$ cat src/rtl/ecc_mem_ctrl_if.sv
// Request/response bundle for ecc_mem_ctrl. The codeword width is derived
// from D_W the same way as inside the controller.
interface ecc_mem_ctrl_if #(
  parameter int D_W   = 32,
  parameter int A_W   = 2,
  parameter int CNT_W = 16
);
  function automatic int calc_p(input int dw);
    int p;
    p = 1;
    while ((2 ** p) < (dw + p + 1)) p = p + 1;
    return p;
  endfunction

  localparam int P    = calc_p(D_W);
  localparam int CW_W = D_W + P + 1;

  logic             en;
  logic             we;
  logic [A_W-1:0]   addr;
  logic [D_W-1:0]   wdata;
  logic [CW_W-1:0]  inj_mask;
  logic             ready;
  logic             rvalid;
  logic [D_W-1:0]   rdata;
  logic [1:0]       err;
  logic [CNT_W-1:0] sec_cnt;
  logic [CNT_W-1:0] ded_cnt;

  modport master (
    output en, we, addr, wdata, inj_mask,
    input  ready, rvalid, rdata, err, sec_cnt, ded_cnt
  );

  modport slave (
    input  en, we, addr, wdata, inj_mask,
    output ready, rvalid, rdata, err, sec_cnt, ded_cnt
  );
endinterface

$ cat src/rtl/ecc_mem_ctrl.sv
// SECDED-protected single-port memory controller with programmable
// write/read latency and saturating error counters.
// Optional scrub write-back of corrected words: define SCRUB_WB_EN.
//
// state | meaning
// IDLE  | ready for a request
// WRITE | waiting W_LAT edges, then stores the codeword
// READ  | waiting R_LAT edges, then registers the decoded result
// SCRUB | (SCRUB_WB_EN) writing back a corrected codeword after W_LAT edges
module ecc_mem_ctrl #(
  parameter int D_W   = 32,
  parameter int A_W   = 2,
  parameter int W_LAT = 4,
  parameter int R_LAT = 5,
  parameter int CNT_W = 16
) (
  input logic          clk,
  input logic          rst,
  ecc_mem_ctrl_if.slave bus
);
  function automatic int calc_p(input int dw);
    int p;
    p = 1;
    while ((2 ** p) < (dw + p + 1)) p = p + 1;
    return p;
  endfunction

  localparam int P     = calc_p(D_W);
  localparam int CW_W  = D_W + P + 1;
  localparam int CI_W  = $clog2(CW_W);
  localparam int DI_W  = $clog2(D_W);
  localparam int MAXL  = (W_LAT > R_LAT) ? W_LAT : R_LAT;
  localparam int LAT_W = $clog2(MAXL) + 1;

  typedef enum logic [1:0] {
    IDLE,
    WRITE,
`ifdef SCRUB_WB_EN
    SCRUB,
`endif
    READ
  } state_t;

  state_t            state_q, state_d;
  logic [LAT_W-1:0]  lat_q;
  logic [A_W-1:0]    addr_q;
  logic [CW_W-1:0]   cw_q;
  logic              rvalid_q;
  logic [D_W-1:0]    rdata_q;
  logic [1:0]        err_q;
  logic [CNT_W-1:0]  sec_q, ded_q;
  logic [CW_W-1:0]   mem [2**A_W];

  logic [CW_W-1:0]   raw_c, fixed_c;
  logic [P-1:0]      syn_c;
  logic              par_c;
  logic [1:0]        err_c;
  logic [D_W-1:0]    data_c;
  logic              wr_fire;

  // Data bits fill non-power-of-two positions; parity bit 2^i covers positions with bit i set.
  function automatic logic [CW_W-1:0] encode(input logic [D_W-1:0] d);
    logic [CW_W-1:0] cw;
    int j;
    cw = '0;
    j  = 0;
    for (int k = 1; k < CW_W; k++) begin
      if ((k & (k - 1)) != 0) begin
        cw[CI_W'(k)] = d[DI_W'(j)];
        j = j + 1;
      end
    end
    for (int i = 0; i < P; i++) begin
      for (int k = 1; k < CW_W; k++) begin
        if ((((k >> i) & 1) == 1) && (k != (1 << i)))
          cw[CI_W'(1 << i)] = cw[CI_W'(1 << i)] ^ cw[CI_W'(k)];
      end
    end
    cw[0] = ^cw[CW_W-1:1];
    return cw;
  endfunction

  function automatic logic [D_W-1:0] extract(input logic [CW_W-1:0] cw);
    logic [D_W-1:0] d;
    int j;
    d = '0;
    j = 0;
    for (int k = 1; k < CW_W; k++) begin
      if ((k & (k - 1)) != 0) begin
        d[DI_W'(j)] = cw[CI_W'(k)];
        j = j + 1;
      end
    end
    return d;
  endfunction

  // Decode the addressed word: syndrome, overall parity, correction and class.
  always_comb begin
    raw_c   = mem[addr_q];
    syn_c   = '0;
    par_c   = ^raw_c;
    for (int k = 1; k < CW_W; k++)
      if (raw_c[CI_W'(k)]) syn_c = syn_c ^ P'(k);
    fixed_c = raw_c;
    for (int k = 0; k < CW_W; k++)
      if (par_c && (syn_c == P'(k))) fixed_c[CI_W'(k)] = ~raw_c[CI_W'(k)];
    if (par_c)               err_c = 2'd1;
    else if (syn_c != '0)    err_c = 2'd2;
    else                     err_c = 2'd0;
    data_c  = (err_c == 2'd2) ? extract(raw_c) : extract(fixed_c);
  end

  // State register.
  always_ff @(posedge clk) begin
    if (rst) state_q <= IDLE;
    else     state_q <= state_d;
  end

  // Next-state: leave WRITE/READ/SCRUB when the latency counter hits zero.
  always_comb begin
    state_d = state_q;
    case (state_q)
      IDLE:  if (bus.en) state_d = bus.we ? READ : WRITE;
      WRITE: if (lat_q == '0) state_d = IDLE;
      READ: begin
        if (lat_q == '0) begin
          state_d = IDLE;
`ifdef SCRUB_WB_EN
          if (err_c == 2'd1) state_d = SCRUB;
`endif
        end
      end
`ifdef SCRUB_WB_EN
      SCRUB: if (lat_q == '0) state_d = IDLE;
`endif
      default: state_d = IDLE;
    endcase
  end

  // Request capture, latency countdown, read result and error counters.
  always_ff @(posedge clk) begin
    if (rst) begin
      lat_q    <= '0;
      addr_q   <= '0;
      cw_q     <= '0;
      rvalid_q <= 1'b0;
      rdata_q  <= '0;
      err_q    <= 2'd0;
      sec_q    <= '0;
      ded_q    <= '0;
    end else begin
      rvalid_q <= 1'b0;
      case (state_q)
        IDLE: begin
          if (bus.en) begin
            addr_q <= bus.addr;
            cw_q   <= encode(bus.wdata) ^ bus.inj_mask;
            lat_q  <= bus.we ? LAT_W'(R_LAT - 1) : LAT_W'(W_LAT - 1);
          end
        end
        READ: begin
          if (lat_q != '0) begin
            lat_q <= lat_q - 1'b1;
          end else begin
            rvalid_q <= 1'b1;
            rdata_q  <= data_c;
            err_q    <= err_c;
            if (err_c == 2'd1 && sec_q != '1) sec_q <= sec_q + 1'b1;
            if (err_c == 2'd2 && ded_q != '1) ded_q <= ded_q + 1'b1;
`ifdef SCRUB_WB_EN
            if (err_c == 2'd1) begin
              cw_q  <= encode(data_c);
              lat_q <= LAT_W'(W_LAT - 1);
            end
`endif
          end
        end
        default: if (lat_q != '0) lat_q <= lat_q - 1'b1;
      endcase
    end
  end

`ifdef SCRUB_WB_EN
  assign wr_fire = ((state_q == WRITE) || (state_q == SCRUB)) && (lat_q == '0);
`else
  assign wr_fire = (state_q == WRITE) && (lat_q == '0);
`endif

  // Array store; contents survive reset, but a reset edge cancels the store.
  always_ff @(posedge clk) begin
    if (!rst && wr_fire) mem[addr_q] <= cw_q;
  end

  assign bus.ready   = (state_q == IDLE);
  assign bus.rvalid  = rvalid_q;
  assign bus.rdata   = rdata_q;
  assign bus.err     = err_q;
  assign bus.sec_cnt = sec_q;
  assign bus.ded_cnt = ded_q;
endmodule

$ cat src/flat_wrapper.sv
// flat-port wrapper written by rule: the top's interface ports become plain ports
module ecc_mem_ctrl_flat 
#(
  parameter int D_W   = 32,
  parameter int A_W   = 2,
  parameter int W_LAT = 4,
  parameter int R_LAT = 5,
  parameter int CNT_W = 16
)
  (clk, rst, bus_en, bus_we, bus_addr, bus_wdata, bus_inj_mask, bus_ready, bus_rvalid, bus_rdata, bus_err, bus_sec_cnt, bus_ded_cnt);
  ecc_mem_ctrl_if #(.D_W(D_W), .A_W(A_W), .CNT_W(CNT_W)) bus_i ();
  input logic clk;
  input logic rst;
  input wire logic [$bits(bus_i.en)-1:0] bus_en;
  input wire logic [$bits(bus_i.we)-1:0] bus_we;
  input wire logic [$bits(bus_i.addr)-1:0] bus_addr;
  input wire logic [$bits(bus_i.wdata)-1:0] bus_wdata;
  input wire logic [$bits(bus_i.inj_mask)-1:0] bus_inj_mask;
  output wire logic [$bits(bus_i.ready)-1:0] bus_ready;
  output wire logic [$bits(bus_i.rvalid)-1:0] bus_rvalid;
  output wire logic [$bits(bus_i.rdata)-1:0] bus_rdata;
  output wire logic [$bits(bus_i.err)-1:0] bus_err;
  output wire logic [$bits(bus_i.sec_cnt)-1:0] bus_sec_cnt;
  output wire logic [$bits(bus_i.ded_cnt)-1:0] bus_ded_cnt;
  assign bus_i.en = bus_en;
  assign bus_i.we = bus_we;
  assign bus_i.addr = bus_addr;
  assign bus_i.wdata = bus_wdata;
  assign bus_i.inj_mask = bus_inj_mask;
  assign bus_ready = bus_i.ready;
  assign bus_rvalid = bus_i.rvalid;
  assign bus_rdata = bus_i.rdata;
  assign bus_err = bus_i.err;
  assign bus_sec_cnt = bus_i.sec_cnt;
  assign bus_ded_cnt = bus_i.ded_cnt;
  ecc_mem_ctrl #(.D_W(D_W), .A_W(A_W), .W_LAT(W_LAT), .R_LAT(R_LAT), .CNT_W(CNT_W)) u_core (.clk(clk), .rst(rst), .bus(bus_i));
endmodule
$ cat config.mk
export PLATFORM = asap7
export DESIGN_NAME = ecc_mem_ctrl_flat
export DESIGN_NICKNAME = d
export VERILOG_FILES = /design/src/rtl/ecc_mem_ctrl_if.sv /design/src/rtl/ecc_mem_ctrl.sv /design/src/flat_wrapper.sv
export SDC_FILE = /design/constraint.sdc
export NUM_CORES = 1
export LEC_CHECK = 0
export ABC_AREA = 1
export ABC_CLOCK_PERIOD_IN_PS = 665
export BUFFER_PORTS_ARGS = -buffer_cell BUFx2_ASAP7_75t_R
export CAP_MARGIN = 15
export CELL_PAD_IN_SITES_DETAIL_PLACEMENT = 1
export CELL_PAD_IN_SITES_GLOBAL_PLACEMENT = 1
export CORE_MARGIN = 1.5
export CORE_UTILIZATION = 30
export CORNER = TC
export DETAILED_ROUTE_END_ITERATION = 16
export PLACE_DENSITY_LB_ADDON = 0.1
export SLEW_MARGIN = 20
export SYNTH_ARGS = -nofsm -noshare
export SYNTH_HDL_FRONTEND = slang
export SYNTH_SLANG_ARGS = --single-unit
$ cat constraint.sdc
# times in ps, capacitances in fF
create_clock -name clk -period 665 [get_ports clk]
set_input_delay 66.5 -clock clk [delete_from_list [all_inputs] [get_ports clk]]
set_output_delay 66.5 -clock clk [all_outputs]
set_load 5 [all_outputs]
==> flow_summary.toml, run 1 <==
[setup_path]
worstSetupEndpointType = "flop"
path_common_cell = "XOR2x2"
worst_path_max_delay_cell = "DFFHQNx2"
startpoint_type = "flop"
cp_data_required_time_ps = 730
crit_path_max_fanout = 54
crit_type = "flop to flop"
cp_cell_sequence = "BUFx6f > OAI21x1 > NOR2x1 > NOR2x2 > XOR2x2 > XNOR2x2 > XOR2x2 > XOR2x2 > XOR2x2 > NOR2x2 > INVx4 > OAI21x1 > AOI21x1"
cp_top_family = "XOR/XNOR gates"
critPathMaxStageDelay_ps = 77
cp_num_buf_inv = 2
cp.arrival_ps = 644

[clock_tree]
clkTransAtPathRegs_ps = 15
cts-root-buf = "BUFx8"
insertion_delay_ps = 84
clock_path_buffers = 3
cts_buffers = 15
cts-resized-gates = 0
cts_tree = "built"
cts_hold_buf = 3
cts.htree.levels = 1
postCtsSetupBuffers = 0
clock-sinks = 201

[logic_synthesis]
postSynthAreaPerCell_um2 = 0.130
ys_seq_elements = 201
synth_top_area_frac = 0.357
synth.distinct_cells = 35
syn-cell-area_um2 = 164
syn_inst = 1262
ys_seq_area_frac = 0.357
netlist.top_cell.by_area = "DFFHQNx1"
synth-main-ff-cell = "DFFHQNx1"
synth_area_leaders = "DFFHQNx1 36%, NOR2x1 10%, NAND2x1 6.2%"
yosysWarnings = 1
async_flop_share = 0

[timing]
worst_slew_margin_rel = 0.345
skew_ps = 7.10
tns_ps = 0
fmax_ghz = 1.73
min_period_ps = 579
worstMarginPinSlew_ps = 210
layout_setup_ws_ps = 85.7
slew_violations = 0
setup_violations = 0
final-hold-violation-count = 0
timing.final.crit_share = 0.871
rsz0062_at_grt = "no"

[drt]
wl_mm = 3.42
wl_m3_mm = 1.58
post_drt_wl_per_cell_um = 2.27
drt_iter0_drc = 130
vias = 9912
routed_via_density = 6.56
dr_wl_m4_um = 148
drt-m2-wl_mm = 1.61
antenna_left = 0
drc = 0
first_pass_iters = 4

[place]
preCtsSetupSlack_ps = 79.1
hpwl_mm = 2.29
port_buffers = 101
gp_congestion = 0.516

[global_route]
grt.total_usage = 0.0596
grt_pass1_vias = 9762
grt.overflow.total = 0
grt_start_max_net_pins = 57
grt_first_pass_wirelength_mm = 5.35

[cells_and_area]
utilization = 0.327
diodes = 0
syn_to_final_growth_pct = 8.09
n_fill_cell = 3008
drive_above_1_share = 0.282
final_common_cell = "DFFHQNx1"
nets = 1408
layout_common_cells = "199 x DFFHQNx1, 191 x NOR2x1, 116 x INVx1, 116 x NAND2x1, 106 x BUFx2"

[min_path]
hold_path.class = "input port to flop"

[floorplanning]
ios = 145
core_area_um2 = 542
die_y_um = 26.4
die_area_um2 = 696
dieWidth_um = 26.4
rows = 86
initial_utilization = 0.303

[run]
cap_violations = 0

[status]
status = "finished clean"
[area by class of cell]
cell class / count / area (um^2) / share of cell area
flip-flops and latches: 201 / 58.6 / 0.331
clock inverters: 3 / 0.321 / 0.00181
multi-input cells: 854 / 92.3 / 0.521
clock buffers: 21 / 5.31 / 0.0299
tie cells: 16 / 0.700 / 0.00395
repair buffers: 123 / 9.48 / 0.0535
inverters: 120 / 5.53 / 0.0312
well taps: 172 / 5.02 / 0.0283
[cells in the mapped netlist, types with 9 or more instances]
cell type and n:
AO21x1 88, BUFx2 69, OR4x1 9, OA211x2 17
XNOR2x2 33, INVx1 116, NAND3x1 36, OAI21x1 82
XOR2x2 60, DFFHQNx1 201, AOI21x1 78, NOR2x1 191
OA21x2 83, NOR2x2 10, AND2x2 13, AND3x1 12
NAND2x1 116
[cells by family after synthesis]
| group | after synthesis | share of synthesized area |
|---|---|---|
| AND/OR/NAND/NOR | 399 | 0.234 |
| AO/OA/AOI/OAI | 355 | 0.230 |
| buffers and inverters | 206 | 0.0797 |
| flip-flops | 201 | 0.357 |
| XOR/XNOR | 100 | 0.0984 |
| other | 1 | 0.000267 |
[registers in the layout (all words and copies together) (netlist names), named ones only]
name,count
u_core.bus.rvalid,1
u_core.lat_q,4
u_core.bus.err,2
u_core.state_q,2
u_core.bus.ded_cnt,16
u_core.addr_q,2
u_core.mem,112
u_core.bus.rdata,16
u_core.cw_q,28
u_core.bus.sec_cnt,16
[per-stage QoR]
step	cell area, um^2	hold WS (ps)	cells
3_3_place_gp	171	63.2	1483
5_1_grt	177	2.71	1510
4_1_cts	177	1.29	1510
3_5_place_dp	171	62.6	1483
6_report	177	8.10	1510
2_1_floorplan	165	61.1	1277
[final timing paths]
| check | startpoint | endpoint | slack [ps] | cells after the start |
|---|---|---|---|---|
| min reg2reg | u_core.lat_q[3] | u_core.lat_q[3] | 63 | 2 |
| max reg2reg | flop | u_core.bus.sec_cnt[4] | 86 | 13 |
| max | flop | u_core.bus.sec_cnt[4] | 86 | 13 |
| min | bus_inj_mask[35] | u_core.cw_q[35] | 8 | 2 |
[worst reg2reg max path, stage delays in order, from the launching register on]
cell      delay [ps]
DFFHQNx2          77
BUFx6f            63
OAI21x1           30
NOR2x1            19
NOR2x2            23
XOR2x2            44
XNOR2x2           43
XOR2x2            53
XOR2x2            37
XOR2x2            39
NOR2x2            36
INVx4             58
OAI21x1           22
AOI21x1           16
[routing by layer]
metal	part of all wire	GRT usage	vias up
M1	-	-	4145
M2	0.47	0.147	5429
M3	0.46	0.118	248
M4	0.043	0.0125	90
M5	0.025	0.0123	0
M6	0	0	0
M7	0	0	-
Power of run 1 is left out: the tool's default activity adds up to more than one toggle a clock period on the data nets, which glitch-free logic cannot reach.
==> run 2, diff against run 1 <==
--- a/config.mk
+++ b/config.mk
@@ -6,7 +6,7 @@
 export NUM_CORES = 1
 export LEC_CHECK = 0
 export ABC_AREA = 1
-export ABC_CLOCK_PERIOD_IN_PS = 665
+export ABC_CLOCK_PERIOD_IN_PS = 626
 export BUFFER_PORTS_ARGS = -buffer_cell BUFx2_ASAP7_75t_R
 export CAP_MARGIN = 15
 export CELL_PAD_IN_SITES_DETAIL_PLACEMENT = 1
==> constraint.sdc (replaced) <==
# times in ps, capacitances in fF
create_clock -name clk -period 626 [get_ports clk]
set_input_delay 62.6 -clock clk [delete_from_list [all_inputs] [get_ports clk]]
set_output_delay 62.6 -clock clk [all_outputs]
set_load 5 [all_outputs]
==> run 2 against run 1 <==
Compared with the run above: global-route usage fell by 0.065 points; worst hold slack worse by 2.4 ps; clock-buffer cell count is 1 lower; die area unchanged; wire length decreased by 0.18%; critical path depth is the same; flip-flop and latch count unchanged; critical endpoint is now u_core.bus.sec_cnt[2].
==> flow_summary.toml, run 2 (synthesized netlist as in run 1, its figures left out) <==
[status]
status = "finished clean"

[cells_and_area]
largest_register = "u_core.mem"
multiInputGateArea_um2 = 92.3
largest_reg_flops = 112
register_area_um2 = 58.6
top_regs = "u_core.mem (112), u_core.cw_q (28)"
fin_area_um2 = 177
n_fill_cell = 3008
final_common_cell = "DFFHQNx1"
layout_common_cells = "199 x DFFHQNx1, 191 x NOR2x1, 118 x BUFx2"
drive_above_1_share = 0.285
syn_to_final_growth_pct = 8.06
nets = 1415
diodes = 0
utilization = 0.327

[power_and_ir_drop]
p_leak_nw = 150
peakVddDrop_mv = 9.20
power_density_mw_per_mm2 = 13800

[drt]
vias = 9954
wl_mm = 3.42
drt-m2-wl_mm = 1.63
drt_iter0_drc = 140
wl_m3_mm = 1.57
drc = 0
first_pass_iters = 3
routed_via_density = 6.57
post_drt_wl_per_cell_um = 2.25
dr_wl_m4_um = 122
antenna_left = 0

[setup_path]
crit_type = "flop to flop"
cp.arrival_ps = 653
worstSetupEndpointType = "flop"
crit_path_max_fanout = 38
cp_data_required_time_ps = 698
startpoint_type = "flop"

[clock_tree]
clock-sinks = 201
postCtsSetupBuffers = 0
cts.htree.levels = 1
clkTransAtPathRegs_ps = 15
insertion_delay_ps = 85
clock_path_buffers = 3
cts_buffers = 15
cts_tree = "built"
cts-root-buf = "BUFx8"

[floorplanning]
dieWidth_um = 26.4
die_area_um2 = 696
rows = 86
core_area_um2 = 542
ios = 145
initial_utilization = 0.303
die_y_um = 26.4

[timing]
setup_violations = 0
slew_violations = 0
worstMarginPinSlew_ps = 205
worst_slew_margin_rel = 0.361
holdWs_ps = 5.68
fmax_ghz = 1.72
rsz0062_at_grt = "no"
skew_ps = 7.89
min_period_ps = 580
layout_setup_ws_ps = 45.6
final-hold-violation-count = 0
tns_ps = 0
timing.final.crit_share = 0.927

[global_route]
grt.total_usage = 0.0590
grt_start_max_net_pins = 57
grt.overflow.total = 0
grt_pass1_vias = 9751
grt_first_pass_wirelength_mm = 5.32

[place]
gp_congestion = 0.515
hpwl_mm = 2.30
port_buffers = 101
placed_area_um2 = 171
preCtsSetupSlack_ps = 46.4

[run]
cap_violations = 0

[min_path]
hold_path.class = "input port to flop"
run 2: path summary, 6_finish.rpt:
| path | startpoint | endpoint | slack (ps) | cells past startpoint |
|---|---|---|---|---|
| min | bus_addr[0] | flop | 6 | 2 |
| max | flop | u_core.bus.sec_cnt[2] | 46 | 13 |
| max reg2reg | flop | u_core.bus.sec_cnt[2] | 46 | 13 |
| min reg2reg | u_core.lat_q[3] | u_core.lat_q[3] | 63 | 2 |
run 2: final cells by class:
type                    instances  area share
flip-flops and latches        201       0.331
multi-input cells             854       0.521
repair buffers                130      0.0558
clock inverters                 3     0.00222
tie cells                      16     0.00395
inverters                     120      0.0312
well taps                     172      0.0283
clock buffers                  20      0.0270
run 2: critical path: stages, from the launching register on:
cell and delay [ps]:
DFFHQNx2 81, BUFx6f 48, OAI21x1 24, NOR2x1 19, NOR2x2 22, XNOR2x2 46
XOR2x2 40, XOR2x2 37, XOR2x1 34, XOR2x2 62, NOR2x2 44, BUFx3 50
NAND3x1 27, AOI21x1 13
run 2: what timing repair did:
action | in CTS | in global routing
resized for setup | 0 | 0
hold endpoints to repair | 13 | 0
endpoints found under the setup margin | 0 | 0
hold buffers | 13 | 0
run 2: power breakdown:
group,switching (W),internal [W],total (W),leakage [nW]
clock network,0.000147,0.000161,0.000308,7.80
registers,0.0000665,0.000528,0.000595,44.8
logic,0.00101,0.000535,0.00155,96.9
total,0.00122,0.00122,0.00245,150
run 2: layer usage:
metal,track usage,part of all wire
M5,0.0118,0.029
M7,0,0
M4,0.0125,0.036
M6,0,0
M3,0.115,0.46
M2,0.147,0.48
run 2: through the flow:
| stage | power [W] | std cells |
|---|---|---|
| floorplan | 0.00221 | 1277 |
| global placement | 0.00215 | 1480 |
| detailed placement | 0.00217 | 1480 |
| CTS | 0.00248 | 1516 |
| global route | 0.00252 | 1516 |
| finish | 0.00245 | 1516 |
Note: power is estimated with default switching activity, not from simulation.
==> run 3, diff against run 2 <==
--- a/config.mk
+++ b/config.mk
@@ -9,7 +9,7 @@
 export ABC_CLOCK_PERIOD_IN_PS = 626
 export BUFFER_PORTS_ARGS = -buffer_cell BUFx2_ASAP7_75t_R
 export CAP_MARGIN = 15
-export CELL_PAD_IN_SITES_DETAIL_PLACEMENT = 1
+export CELL_PAD_IN_SITES_DETAIL_PLACEMENT = 0
 export CELL_PAD_IN_SITES_GLOBAL_PLACEMENT = 1
 export CORE_MARGIN = 1.5
 export CORE_UTILIZATION = 30
==> run 3 against run 2 <==
Compared with the run above: fmax shrank 0.85%; register-to-register slack got worse by 5 ps; core utilization rose by 0.17 points; power rose by 1.2%; clock skew up 1.6 ps; combinational power about the same; critical path depth did not move; final area increased by 0.52%; largest power group unchanged.
==> flow_summary.toml, run 3 (synthesized netlist as in run 1, its figures left out) <==
[global_route]
grt_first_pass_wirelength_mm = 5.14
grt_pass1_vias = 9166
grt_start_max_net_pins = 57
grt.overflow.total = 0
grt.total_usage = 0.0574

[cells_and_area]
largest_register = "u_core.mem"
multiInputGateArea_um2 = 92.3
layout_common_cells = "199 x DFFHQNx1, 191 x NOR2x1, 116 x INVx1, 116 x NAND2x1, 115 x BUFx2"
register_area_um2 = 58.6
syn_to_final_growth_pct = 8.62
finalNonFillerCells = 1517
final_common_cell = "DFFHQNx1"
diodes = 0
largest_reg_flops = 112
drive_above_1_share = 0.286
n_fill_cell = 2614
top_regs = "u_core.mem (112), u_core.cw_q (28)"
nets = 1414

[setup_path]
worst_path_max_delay_cell = "DFFHQNx2"
path_common_cell = "XOR2x2"
critPathMaxStageDelay_ps = 82
cp_data_required_time_ps = 697
crit_path_max_fanout = 38
startpoint_type = "flop"
cp.arrival_ps = 656
crit_type = "flop to flop"
worstSetupEndpointType = "flop"
cp_cell_sequence = "BUFx6f > OAI21x1 > NOR2x1 > NOR2x2 > XNOR2x2 > XOR2x2 > XOR2x2 > XOR2x1 > XOR2x2 > NOR2x2 > BUFx3 > NAND3x1 > AOI21x1"

[drt]
wl_mm = 3.36
first_pass_iters = 4
vias = 9965
drt_iter0_drc = 171
post_drt_wl_per_cell_um = 2.21
routed_via_density = 6.57
antenna_left = 0
drc = 0

[clock_tree]
cts_tree = "built"
cts-root-buf = "BUFx8"
insertion_delay_ps = 85
cts_buffers = 15
clkTransAtPathRegs_ps = 16
clock-sinks = 201
clock_path_buffers = 3
cts.htree.levels = 1

[place]
preCtsSetupSlack_ps = 46.9
gp_congestion = 0.515
dp.cells = 1480
hpwl_mm = 2.23
port_buffers = 101

[floorplanning]
ios = 145
core_area_um2 = 542
die_y_um = 26.4
dieWidth_um = 26.4
initial_utilization = 0.303
rows = 86
die_area_um2 = 696

[timing]
holdWs_ps = 5.77
min_period_ps = 585
timing.final.crit_share = 0.935
slew_violations = 0
skew_ps = 9.49
worstMarginPinSlew_ps = 204
final-hold-violation-count = 0
tns_ps = 0
fmax_ghz = 1.71
worst_slew_margin_rel = 0.362
setup_violations = 0
rsz0062_at_grt = "no"
layout_setup_ws_ps = 40.6

[power_and_ir_drop]
power_density_mw_per_mm2 = 13900
peakVddDrop_mv = 9.50
p_leak_nw = 151

[run]
cap_violations = 0

[status]
status = "finished clean"

[min_path]
hold_path.class = "input port to flop"
==> run 3: changes by cell type in the layout (fill, tap and decap cells not counted), sizes merged <==
cell     previous run  this run
INV               123       121
CKINVDC             0         1
BUF               150       152
==> run 3: path summary, 6_finish.rpt <==
check                                startpoint                    end  slack, ps  cells after the start
worst max-delay path                       flop  u_core.bus.sec_cnt[6]         41                     13
worst min-delay path            bus_inj_mask[2]         u_core.cw_q[2]          6                      2
worst max register to register             flop  u_core.bus.sec_cnt[6]         41                     13
worst min register to register  u_core.lat_q[3]        u_core.lat_q[3]         63                      2
==> run 3: timing repair <==
action,in CTS,in global routing
resized for setup,0,0
hold endpoints to repair,11,2
setup buffers,0,0
hold buffers,11,1
==> run 3: layout make-up <==
| class | count | share of cell area |
|---|---|---|
| Sequential cell | 201 | 0.329 |
| Clock inverter | 2 | 0.00254 |
| Timing Repair Buffer | 129 | 0.0551 |
| Inverter | 120 | 0.0310 |
| Tap cell | 172 | 0.0282 |
| Multi-Input combinational cell | 854 | 0.518 |
| Tie cell | 16 | 0.00393 |
| Clock buffer | 23 | 0.0321 |
==> run 3: metrics by stage <==
stage	total power, W	util	cell area, um^2
floorplan	0.00221	-	165
global placement	0.00215	0.316	171
detailed placement	0.00216	0.316	171
CTS	0.00250	0.329	178
global route	0.00255	0.329	178
finish	0.00248	0.329	178
==> run 3: worst max-delay path, delay by kind of cell (launching register included) <==
kind	cells	cell delay (ps)
flip-flops	1	82
buffers and inverters	2	98
AND/OR/NAND/NOR	4	111
AO/OA/AOI/OAI	2	38
XOR/XNOR	5	219
==> run 3: layer usage <==
layer | track usage | routed length [um] | part of all wire | vias up
M1 | - | - | - | 4161
M7 | 0 | 0 | 0 | -
M3 | 0.110 | 1530 | 0.46 | 242
M5 | 0.0122 | 88 | 0.026 | 0
M2 | 0.145 | 1600 | 0.48 | 5475
M6 | 0 | 0 | 0 | 0
M4 | 0.0111 | 133 | 0.040 | 87
==> run 3: where the power goes <==
group / total [W] / internal [W] / switching (W)
Combinational: 0.00154 / 0.000534 / 0.00101
Sequential: 0.000596 / 0.000529 / 0.0000670
Clock: 0.000339 / 0.000191 / 0.000148
Total: 0.00248 / 0.00125 / 0.00122
